File: config.mk
export PLATFORM = asap7
export DESIGN_NAME = counter_4digit_bcd_flat
export DESIGN_NICKNAME = d
export VERILOG_FILES = /design/src/rtl/counter_4digit_bcd_pkg.sv /design/src/rtl/counter_4digit_bcd_if.sv /design/src/rtl/bcd_digit_counter.sv /design/src/rtl/counter_4digit_bcd.sv /design/src/flat_wrapper.sv
export SDC_FILE = /design/constraint.sdc
export NUM_CORES = 1
export LEC_CHECK = 0
export BUFFER_PORTS_ARGS = -buffer_cell BUFx2_ASAP7_75t_R
export CORE_UTILIZATION = 45
export CORNER = TC
export CTS_CLUSTER_DIAMETER = 15
export DETAILED_ROUTE_END_ITERATION = 10
export PLACE_DENSITY = 0.68
export SLEW_MARGIN = 10
export SYNTH_ARGS = -nofsm -noshare
export SYNTH_HDL_FRONTEND = slang
export SYNTH_SLANG_ARGS = --single-unit
File: constraint.sdc
# times in ps, capacitances in fF
create_clock -name clk -period 240 [get_ports clk]
set_input_delay 48 -clock clk [delete_from_list [all_inputs] [get_ports clk]]
set_output_delay 48 -clock clk [all_outputs]
set_load 2 [all_outputs]
File: src/rtl/counter_4digit_bcd_pkg.sv
`default_nettype none
// ============================================================================
// Module   : counter_4digit_bcd_pkg
// Purpose  : Shared BCD constants and nibble type for the 4-digit counter.
// Revision : 1.0 - initial release
// ============================================================================
package counter_4digit_bcd_pkg;

   typedef logic [3:0] bcd_nibble_t;

   localparam bcd_nibble_t BCD_MAX_DIGIT = 4'd9;
   localparam int          BCD_DIGITS    = 4;

endpackage
`default_nettype wire

File: src/rtl/counter_4digit_bcd_if.sv
`default_nettype none
// ============================================================================
// Module   : counter_4digit_bcd_if
// Purpose  : Enable / packed-BCD count / carry bundle of the 4-digit counter.
// Revision : 1.0 - initial release
// ============================================================================
interface counter_4digit_bcd_if;
   import counter_4digit_bcd_pkg::*;

   logic        enable;
   logic [15:0] count;
   logic        cout;

   modport master (output enable, input count, input cout);
   modport slave  (input enable, output count, output cout);

endinterface
`default_nettype wire

File: src/rtl/bcd_digit_counter.sv
`default_nettype none
// ============================================================================
// Module   : bcd_digit_counter
// Purpose  : One decimal digit with carry; out-of-range values act as 9.
// Revision : 1.0 - initial release
// ============================================================================
module bcd_digit_counter
   import counter_4digit_bcd_pkg::*;
(
   input  wire logic        clk,
   input  wire logic        grst,
   input  wire logic        en_in,
   output bcd_nibble_t      digit,
   output logic             carry_out
);

   bcd_nibble_t r_digit;
   logic        w_at_max;

   // Illegal nibbles 10-15 are folded onto 9 so they wrap and carry.
   assign w_at_max = (r_digit >= BCD_MAX_DIGIT);

   always_ff @(posedge clk) begin
      if (!grst) begin
         r_digit <= '0;
      end else if (en_in) begin
         r_digit <= w_at_max ? 4'd0 : r_digit + 4'd1;
      end
   end

   assign digit     = r_digit;
   assign carry_out = en_in & w_at_max;

endmodule
`default_nettype wire

File: src/rtl/counter_4digit_bcd.sv
`default_nettype none
// ============================================================================
// Module   : counter_4digit_bcd
// Purpose  : Free-running 0000-9999 packed-BCD counter with combinational cout.
// Revision : 1.0 - initial release
// ============================================================================
module counter_4digit_bcd
   import counter_4digit_bcd_pkg::*;
(
   input  wire logic             clk,
   input  wire logic             grst,
   counter_4digit_bcd_if.slave   bus
);

   logic [BCD_DIGITS:0]     w_en;
   logic [BCD_DIGITS*4-1:0] w_count;

   assign w_en[0] = bus.enable;

   // Ripple-enable chain: each digit steps only when all lower digits carry.
   generate
      for (genvar i = 0; i < BCD_DIGITS; i++) begin : g_digit
         bcd_digit_counter u_digit (
            .clk       (clk),
            .grst      (grst),
            .en_in     (w_en[i]),
            .digit     (w_count[4*i +: 4]),
            .carry_out (w_en[i+1])
         );
      end
   endgenerate

   assign bus.count = w_count;
   assign bus.cout  = w_en[BCD_DIGITS];

endmodule
`default_nettype wire

File: src/flat_wrapper.sv
// flat-port wrapper written by rule: the top's interface ports become plain ports
module counter_4digit_bcd_flat import counter_4digit_bcd_pkg::*;
  (clk, grst, bus_enable, bus_count, bus_cout);
  counter_4digit_bcd_if bus_i ();
  input  wire logic clk;
  input  wire logic grst;
  input wire logic [$bits(bus_i.enable)-1:0] bus_enable;
  output wire logic [$bits(bus_i.count)-1:0] bus_count;
  output wire logic [$bits(bus_i.cout)-1:0] bus_cout;
  assign bus_i.enable = bus_enable;
  assign bus_count = bus_i.count;
  assign bus_cout = bus_i.cout;
  counter_4digit_bcd u_core (.clk(clk), .grst(grst), .bus(bus_i));
endmodule
==> results of run 1 <==
-- timing repair --
item | in CTS | in global routing
endpoints found under the hold margin | 0 | 0
pin swaps | 8 | 1
setup buffers | 7 | 0
gates resized for setup | 1 | 3
endpoints found under the setup margin | 2 | 7
-- cell usage after synthesis (2+ instances only) --
master and n:
NAND3x1 2, BUFx2 3, AND4x1 9, DFFHQNx1 16
NOR2x1 8, AND2x2 6, AO21x1 3, AND3x1 13
OA211x2 4, XNOR2x2 2, OR3x1 5, INVx1 16
OA21x2 15
-- layout make-up --
type | instances | area [um2] | area share
Multi-Input combinational cell | 77 | 7.95 | 0.445
Tap cell | 40 | 1.17 | 0.0653
Timing Repair Buffer | 38 | 3.08 | 0.172
Sequential cell | 16 | 4.67 | 0.261
Inverter | 17 | 0.787 | 0.0441
Clock buffer | 3 | 0.219 | 0.0122
-- per-layer routing --
metal  share of wire  vias to the layer above  track usage
M7                 0                        -            0
M3              0.51                       54        0.122
M1                 -                      481            -
M4             0.073                       13       0.0218
M2              0.39                      618        0.132
M6                 0                        0            0
M5             0.025                        0       0.0244
-- final timing paths --
check	from	to	cells past startpoint	slack, ps
max reg2reg	u_core.g_digit[1].u_digit.digit[1]	u_core.g_digit[2].u_digit.digit[2]	5	-0.4
min reg2reg	u_core.g_digit[1].u_digit.digit[2]	u_core.g_digit[1].u_digit.digit[2]	2	91
min	bus_enable	u_core.g_digit[0].u_digit.digit[2]	3	44
max	u_core.g_digit[0].u_digit.digit[0]	bus_cout	5	-39
-- cell usage in the layout, fill, tap and decap left out, types with 2 or more instances in the layout --
cell and instances:
OA211x2 4, AND4x1 9, AND2x2 6, NOR2x1 8, BUFx2 20, DFFHQNx1 16
XNOR2x2 2, INVx1 14, INVx2 3, NAND3x1 2, BUFx3 21, OR3x1 5
AO21x1 3, AND3x1 13, OA21x2 15
-- worst max-delay path, stage by stage, from the launching register on --
cell      delay, ps
DFFHQNx1         61
NAND3x1          25
AND5x1           47
NAND2x1          17
NOR3x1           15
BUFx3            22
-- power breakdown --
group	leakage (nW)	switching, W	internal (W)	total, W
Sequential	3.51	0.000000893	0.0000799	0.0000808
Clock	0.205	0.0000241	0.0000130	0.0000371
Combinational	16.0	0.00000816	0.00000775	0.0000159
Total	19.7	0.0000331	0.000101	0.000134
-- per-stage QoR --
step	instance area [um2]	TNS [ps]	cells	hold WS [ps]
after floorplan	13.6	0	113	66.5
after global placement	17.1	0	182	90.0
after detailed placement	17.1	0	182	91.9
final	17.9	-39.9	191	43.9
after global routing	17.9	-62.4	191	45.4
after CTS	17.8	-41.6	191	43.5
-- kinds of logic (layout without fill, tap and decap cells) --
logic type,Yosys count,in the layout,synth area share
xor+xnor,2,2,0.0236
buf+inv,20,58,0.0719
compound gates,26,26,0.214
flops,16,16,0.343
simple gates,49,49,0.348
==> metrics.md, run 1 <==
| Metric | Value |
|---|---|
| Fin crit share | 1.16 |
| Starting Density | 0.461 |
| Port Buf Inserts | 19 |
| Final ANT Viol Nets | 0 |
| Num CTS Buffers | 3 |
| Initial drt markers | 44 |
| Power per cell area | 7490 nW/um2 |
| Max FFs per register | 16 |
| Antenna Cells | 0 |
| Actual slew at the worst max-slew pin | 74.3 ps |
| Leading area contributor after synthesis | DFFHQNx1 |
| Cell Rows | 20 |
| Setup Crit Path Kind | flip-flop to output pin |
| Tot Pwr | 0.000134 W |
| Die Y | approximately 7.5 um |
| Fillers | between 150 and 200 |
| Hold buffer count at CTS | 0 |
| CP Data Required Time | 192 ps |
| DP HPWL | 204 um |
| Via count | between 1k and 1.5k |
| Place WS | 1.12 ps |
| FF+latch count, synth | 16 |
| Clk_skew | about 3.0 ps |
| Yosys cell types | 24 |
| Slew Limit Headroom | 0.768 |
| First-pass GRT wire length | between 400 and 500 um |
| Vias/cell | 6.10 |
| Share of the synthesized area in the top cell type | 0.343 |
| Final Hold Fails | 0 |
| Syn_nets | 116 |
| Outcome | finished with violations |
| Ranking of synthesized cells by area | DFFHQNx1 34%, OA21x2 11%, AND3x1 8.4% |
| Post-route worst setup slack | -39.5 ps |
| GRT overflow | 0 |
| Asr flop ratio synth | 0 |
| Core area | 29.5 um2 |
| Worst setup EP type | output pin |
| Max Cap Violations | 0 |
| Worst Path Max Fanout | 2 |
| Final Critical Period | 279 ps |
| Sink Count | 16 |
| DR WL/cell | 1.44 um |
| CTS H-tree depth | 1 |
| Final Setup Violations | 2 |
| Full die area | 56.2 um2 |
| # DRC | 0 |
| Largest net degree at the start of global routing | 23 |
| Routed wl M4 | 20 um |
| Final slew viol count | 0 |
| Cell area after synthesis | between 10 and 15 um2 |
| Area grow syn2layout | 31.4% |
| Worst EP arrival | 231 ps |
| GRT Total Usage | 0.0615 |
| M2 wire length | 106 um |
| Longest Clk Path Bufs | 2 |
| Final core utilization | 0.606 |
| CTS tree | done |
| Routed WL | around 280 um |
| Cells after Synth | between 100 and 150 |
| Seq/Total Area, Yosys | 0.343 |
| Worst setup SP type | flip-flop |
| CTS clk-pin slew, worst paths | 27 ps |
| Worst VDD drop | between 5 and 6 mV |
| Share of cells above drive strength 1 | 0.490 |
| Root Driver | BUFx2 |
| Placer Congestion | 0.517 |
| Unrepaired setup endpoints after global routing | yes |
| I/O pin count | 20 |
| Vias in the first global route | 1098 |
| Clock Latency Late Sink | ~44 ps |
| DR pass1 iterations | 3 |
| Leak Pwr | 19.7 nW |
| Failing checks | setup timing |
| Ys Warns | 1 |
| HP Class | input pin to flip-flop |
| Syn avg cell area | 0.120 um2 |
| Max Clock Freq | roughly 3600 MHz |
| Ys flop type | DFFHQNx1 |
| M3 WL | about 140 um |
| Nets | 156 |
| Die X | 7.50 um |
Note: power is estimated with default switching activity, not from simulation.
==> run 2, diff against run 1 <==
Clock period 240 ps to 300 ps, I/O delays scaled along.
==> run 2 against run 1 <==
  * The run now ends clean
  * Hold slack gained 15 ps
  * Die area unchanged
  * Sequential power decreased by 20%
==> metrics.md, run 2 (synthesized netlist as in run 1, its figures left out) <==
| Metric | Value |
|---|---|
| Max Cap Violations | 0 |
| Final core utilization | 0.596 |
| # DRC | 0 |
| Slew Limit Headroom | 0.765 |
| Worst setup EP type | output pin |
| Setup TNS | 0 ps |
| Hold Path Depth | 3 |
| Clock Latency Late Sink | 43 ps |
| Post-route worst setup slack | around 10 ps |
| Slowest cell on the critical path | DFFHQNx1 |
| Crit-path max cell delay | approximately 60 ps |
| Nets | 150 |
| Most frequent cells in the layout | 21 x BUFx2, 16 x INVx1, 16 x DFFHQNx1, 15 x OA21x2, 14 x BUFx3 |
| Max Clock Freq | 3450 MHz |
| CP Data Required Time | 240 ps |
| Area grow syn2layout | 29.1% |
| R2R Path Start | u_core.g_digit[1].u_digit.digit[3] |
| Routed WL | 283 um |
| Worst hold endpoint | u_core.g_digit[0].u_digit.digit[2] |
| Core area | 29.5 um2 |
| Antenna Cells | 0 |
| Critical path cell sequence | NAND3x1, AND5x2, NAND2x1, NOR3x1, BUFx3 |
| Fillers | about 180 |
| DP HPWL | 204 um |
| Longest Clk Path Bufs | 2 |
| CP delay by family, top | simple AND/OR/NAND/NOR gates |
| Largest net degree at the start of global routing | 23 |
| FF-to-FF path depth | 4 |
| Layout Cells excl Fill | between 150 and 200 |
| Buf+Inv Stages, Crit Path | 1 |
| Full die area | 56.2 um2 |
| Sink Count | 16 |
| Final Hold Fails | 0 |
| Initial drt markers | 23 |
| Vias/cell | approximately 6.4 |
| CTS clk-pin slew, worst paths | 27 ps |
| Outcome | finished clean |
| Share of cells above drive strength 1 | 0.476 |
| Final slew viol count | 0 |
| Worst setup SP type | flip-flop |
| GRT Total Usage | 0.0624 |
| Reg-to-reg setup timing slack | 56 ps |
| Placer Congestion | 0.494 |
| Final Setup Violations | 0 |
| Final ANT Viol Nets | 0 |
| Worst EP arrival | 230 ps |
| Actual slew at the worst max-slew pin | 75.2 ps |
| CTS H-tree depth | 1 |
| Via count | ~1.2k |
| Clk_skew | 2.87 ps |
| Hold buffer count at CTS | 0 |
| Port Buf Inserts | 19 |
| Hold wc startpoint | bus_enable |
| DR pass1 iterations | 2 |
| CTS tree | done |
| First-pass GRT wire length | 464 um |
| Worst Path Max Fanout | 3 |
| DR WL/cell | 1.53 um |
| Leak Pwr | 18.5 nW |
| WHS | 58.9 ps |
| Max FFs per register | 16 |
| Commonest non-fill, non-tap cell in the layout | BUFx2 |
| Cell Rows | 20 |
| Num CTS Buffers | 3 |
| Die Y | around 7.5 um |
| Setup Crit Path Kind | flip-flop to output pin |
| Power per cell area | 6050 nW/um2 |
| Die X | 7.50 um |
| HP Class | input pin to flip-flop |
| DP Cell Count | 174 |
| Final Critical Period | 290 ps |
| Place WS | 33.5 ps |
| Root Driver | BUFx2 |
| R2r endpoint | u_core.g_digit[2].u_digit.digit[0] |
| Starting Density | 0.461 |
| GRT overflow | 0 |
| Worst VDD drop | 3.15 mV |
| Fin crit share | 0.967 |
| Unrepaired setup endpoints after global routing | no |
| I/O pin count | 20 |
| Vias in the first global route | 1053 |
## run 2: changes by cell type in the layout (fill, tap and decap cells not counted), sizes merged
cell and change:
BUF -6
## run 2: area by class of cell
class | count | area, um2 | share of cell area
clock buffers | 3 | 0.219 | 0.0125
inverters | 17 | 0.758 | 0.0432
multi-input cells | 77 | 8.19 | 0.467
flip-flops and latches | 16 | 4.67 | 0.266
well taps | 40 | 1.17 | 0.0665
repair buffers | 32 | 2.54 | 0.145
## run 2: through the flow
step / area [um2] / power (W)
6_report: 17.5 / 0.000106
5_1_grt: 17.5 / 0.000109
4_1_cts: 17.3 / 0.000107
3_5_place_dp: 16.4 / 0.0000789
3_3_place_gp: 16.4 / 0.0000787
2_1_floorplan: 13.6 / 0.0000756
## run 2: worst max-delay path by stage
stage,end,start,slack (ps),cells past startpoint
global route,bus_cout,u_core.g_digit[0].u_digit.digit[1],2,5
global placement,bus_cout,u_core.g_digit[0].u_digit.digit[1],37,5
finish,bus_cout,u_core.g_digit[0].u_digit.digit[1],10,5
CTS,bus_cout,u_core.g_digit[1].u_digit.digit[0],0.7,5
detailed placement,bus_cout,u_core.g_digit[2].u_digit.digit[1],33,5
floorplan,bus_cout,u_core.g_digit[0].u_digit.digit[3],52,4
## run 2: per-layer routing
layer / global-route usage / wire length, um / up-vias
M1: - / - / 469
M2: 0.139 / 115 / 645
M3: 0.122 / 138 / 65
M4: 0.0268 / 22 / 10
M5: 0.0163 / 6 / 0
M6: 0 / 0 / 0
M7: 0 / 0 / -
## run 2: what timing repair did
| action | in CTS | in global routing |
|---|---|---|
| setup buffers | 6 | 2 |
| gates cloned | 0 | 0 |
| endpoints found under the setup margin | 1 | 1 |
| gates resized for setup | 1 | 3 |
| hold endpoints to repair | 0 | 0 |
| pin swaps | 3 | 4 |
## run 2: report_power, final
part / internal, W / total (W) / switching (W) / leakage [nW]
Sequential: 0.0000639 / 0.0000646 / 0.000000719 / 3.51
Clock: 0.0000104 / 0.0000292 / 0.0000188 / 0.205
Combinational: 0.00000564 / 0.0000122 / 0.00000655 / 14.8
## run 2: worst min-delay path, stage by stage
cell	delay (ps)
BUFx2	23
NOR2x1	14
OA21x2	22
==> run 3, diff against run 2 <==
Settings changed: ABC_AREA from default to 1.
==> run 3 against run 2 <==
  * Hold slack got worse by 18 ps
  * Flip-flop and latch count stayed put
  * Synthesized area is 1.2% lower
  * Sequential share of layout area grew 1.2 points
  * Via count down 16%
  * Die area decreased by 0.88%
  * Non-clock buffer count shrank 6
  * Total power up 3.6%
  * Combinational power decreased by 25%
  * Critical path depth unchanged
  * First-iteration DRC count down 48%
  * Sequential power shrank 0.6%
  * Critical endpoint unchanged
==> metrics.md, run 3 <==
| Metric | Value |
|---|---|
| Outcome | finished clean |
| Fillers | 162 |
| I/O pin count | 20 |
| Worst Path Max Fanout | 6 |
| Hold buffer count at CTS | 0 |
| Root Driver | BUFx2 |
| Largest family of logic cells by synthesized area | simple AND/OR/NAND/NOR gates |
| Clock Latency Late Sink | roughly 43 ps |
| Final Setup Violations | 0 |
| # DRC | 0 |
| Area after DPL | 16.0 um2 |
| Ys flop type | DFFHQNx1 |
| Commonest non-fill, non-tap cell in the layout | BUFx2 |
| Syn_nets | ~110 |
| Synth cell count leaders | 18 x NAND2x1, 16 x DFFHQNx1, 16 x INVx1 |
| Clk_skew | roughly 2.9 ps |
| Starting Density | 0.485 |
| Clock power frac | 0.332 |
| R2R Path Start | u_core.g_digit[0].u_digit.digit[3] |
| DR WL/cell | 1.25 um |
| Final Critical Period | 291 ps |
| Num CTS Buffers | 3 |
| Seq/Total Area, Yosys | 0.347 |
| Most frequent cell after synthesis | NAND2x1 |
| Setup Crit Path Kind | flip-flop to output pin |
| Fin crit share | 0.969 |
| Largest net degree at the start of global routing | 10 |
| Port Buf Inserts | 19 |
| CTS H-tree depth | 1 |
| CP Data Required Time | 240 ps |
| Slowest cell on the critical path | DFFHQNx1 |
| Yosys cell types | 21 |
| Cell area after synthesis | 13.4 um2 |
| CTS clk-pin slew, worst paths | between 20 and 30 ps |
| Setup TNS | 0 ps |
| Worst VDD drop | 2.77 mV |
| Max Cap Violations | 0 |
| Net Sw Power | 0.0000263 W |
| Nets | between 100 and 150 |
| Most frequent cells in the layout | 22 x BUFx2, 18 x NAND2x1, 16 x INVx1, 15 x DFFHQNx1, 10 x OAI21x1 |
| Area grow syn2layout | 25.2% |
| Vias in the first global route | 933 |
| Share of cells above drive strength 1 | 0.371 |
| Leak Pwr | 15.9 nW |
| Initial drt markers | 12 |
| HP Class | input pin to flip-flop |
| Flop pwr share | 0.584 |
| Critical path launch point | u_core.g_digit[0].u_digit.digit[3] |
| Max FFs per register | 16 |
| Share of the synthesized area in the top cell type | 0.347 |
| Worst setup SP type | flip-flop |
| Leading area contributor after synthesis | DFFHQNx1 |
| Actual slew at the worst max-slew pin | 62.9 ps |
| Sink Count | 16 |
| P_int | 0.0000835 W |
| Sequential cell area | ~4.7 um2 |
| Syn avg cell area | 0.121 um2 |
| Longest Clk Path Bufs | 2 |
| Unrepaired setup endpoints after global routing | no |
| First-pass GRT wire length | 393 um |
| Adder-cell share of the synthesized area | 0 |
| GRT overflow | 0 |
| Combinational Power Share | 0.083 |
| DR pass1 iterations | 2 |
| Core area | 27.7 um2 |
| CTS tree | done |
| Compound-Gate Fraction of Synth Area | 0.263 |
| Asr flop ratio synth | 0 |
| Area of the multi-input gates | 7.55 um2 |
| Vias/cell | about 5.6 |
| Buf+Inv Stages, Crit Path | 1 |
| Crit-path max cell delay | 79 ps |
| Final Instance Area | 16.8 um2 |
| Slew Limit Headroom | 0.804 |
| Ranking of synthesized cells by area | DFFHQNx1 35%, NAND2x1 12%, OAI21x1 8.7% |
| Antenna Cells | 0 |
| Ys Warns | 1 |
| Routed WL | 223 um |
| Critical path cell sequence | NOR2x2, OAI21x1, NOR2x2, AND3x1, BUFx2 |
| Die Y | 7.46 um |
| CP delay by family, top | flip-flops |
| FF+latch count, synth | 16 |
| Power per cell area | roughly 6500 nW/um2 |
| Simple-Gate Fraction of Synth Area | 0.288 |
| DP HPWL | between 150 and 200 um |
| Die X | approximately 7.5 um |
| Full die area | 55.7 um2 |
| Via count | 993 |
| Hold wc startpoint | bus_enable |
| Worst setup EP type | output pin |
| Final slew viol count | 0 |
| Max Clock Freq | 3440 MHz |
| Final ANT Viol Nets | 0 |
| Worst EP arrival | 231 ps |
| Placer Congestion | 0.494 |
| XOR/XNOR Fraction of Synth Area | 0.0119 |
| Final Hold Fails | 0 |
| Cell Rows | 19 |
| GRT Total Usage | 0.0520 |
| Switching Fraction | 0.240 |
| Cells after Synth | roughly 110 |
| CP most frequent cell | NOR2x2 |
[run 3: cell types whose count changed after synthesis, moves of 6 or more]
cell	before	now
NAND2x1	1	18
OA21x2	15	9
AND4x1	9	2
AND2x2	6	0
AND3x1	13	5
OAI21x1	0	10
AOI21x1	0	9
[run 3: logic make-up after synthesis]
family	after synthesis
buffers and inverters	23
AND/OR/NAND/NOR	40
AO/OA/AOI/OAI	31
XOR/XNOR	1
flip-flops	16
[run 3: power groups by stage]
stage / clock, W / combinational [W] / sequential [W]
2_1_floorplan: 0 / 0.00000575 / 0.0000671
3_3_place_gp: 0 / 0.00000760 / 0.0000672
3_5_place_dp: 0 / 0.00000760 / 0.0000673
4_1_cts: 0.0000373 / 0.00000832 / 0.0000642
5_1_grt: 0.0000388 / 0.00000963 / 0.0000642
6_report: 0.0000365 / 0.00000914 / 0.0000642
[run 3: what timing repair did]
action                                  4_1_cts  5_1_grt
pin swaps                                     0        2
endpoints found under the setup margin        1        1
gates resized for setup                       0        1
setup buffers                                 1        4
[run 3: final timing paths]
path                            slack [ps]                                 end  cells after the start
worst max-delay path                     9                            bus_cout                      5
worst min-delay path                    41  u_core.g_digit[0].u_digit.digit[2]                      2
worst max register to register          76  u_core.g_digit[2].u_digit.digit[3]                      6
worst min register to register          59  u_core.g_digit[2].u_digit.digit[2]                      1
[run 3: area by class of cell]
class                      instances  area share
timing repair buffer              26       0.119
multi-input combinational         72       0.449
clock buffer                       4      0.0199
tap                               38      0.0659
inverter                          22      0.0676
sequential                        16       0.278
[run 3: stage by stage]
stage | std cells | util | setup slack [ps] | total power, W | hold slack [ps]
after floorplan | 111 | - | 65.9 | 0.0000729 | 57.0
after global placement | 169 | 0.578 | 36.1 | 0.0000748 | 59.9
after detailed placement | 169 | 0.578 | 34.7 | 0.0000749 | 59.7
after CTS | 174 | 0.594 | 1.55 | 0.000110 | 41.3
after global routing | 178 | 0.607 | 1.43 | 0.000113 | 41.3
final | 178 | 0.607 | 9.19 | 0.000110 | 41.2
[run 3: per-layer routing]
layer  routed length (um)  GRT usage  vias up  part of all wire
M5                      7     0.0170        0             0.031
M2                     93      0.116      527              0.42
M4                     16     0.0225       12             0.072
M3                    106     0.0995       41              0.48
M6                      0          0        0                 0
M7                      0          0        -                 0
M1                      -          -      413                 -
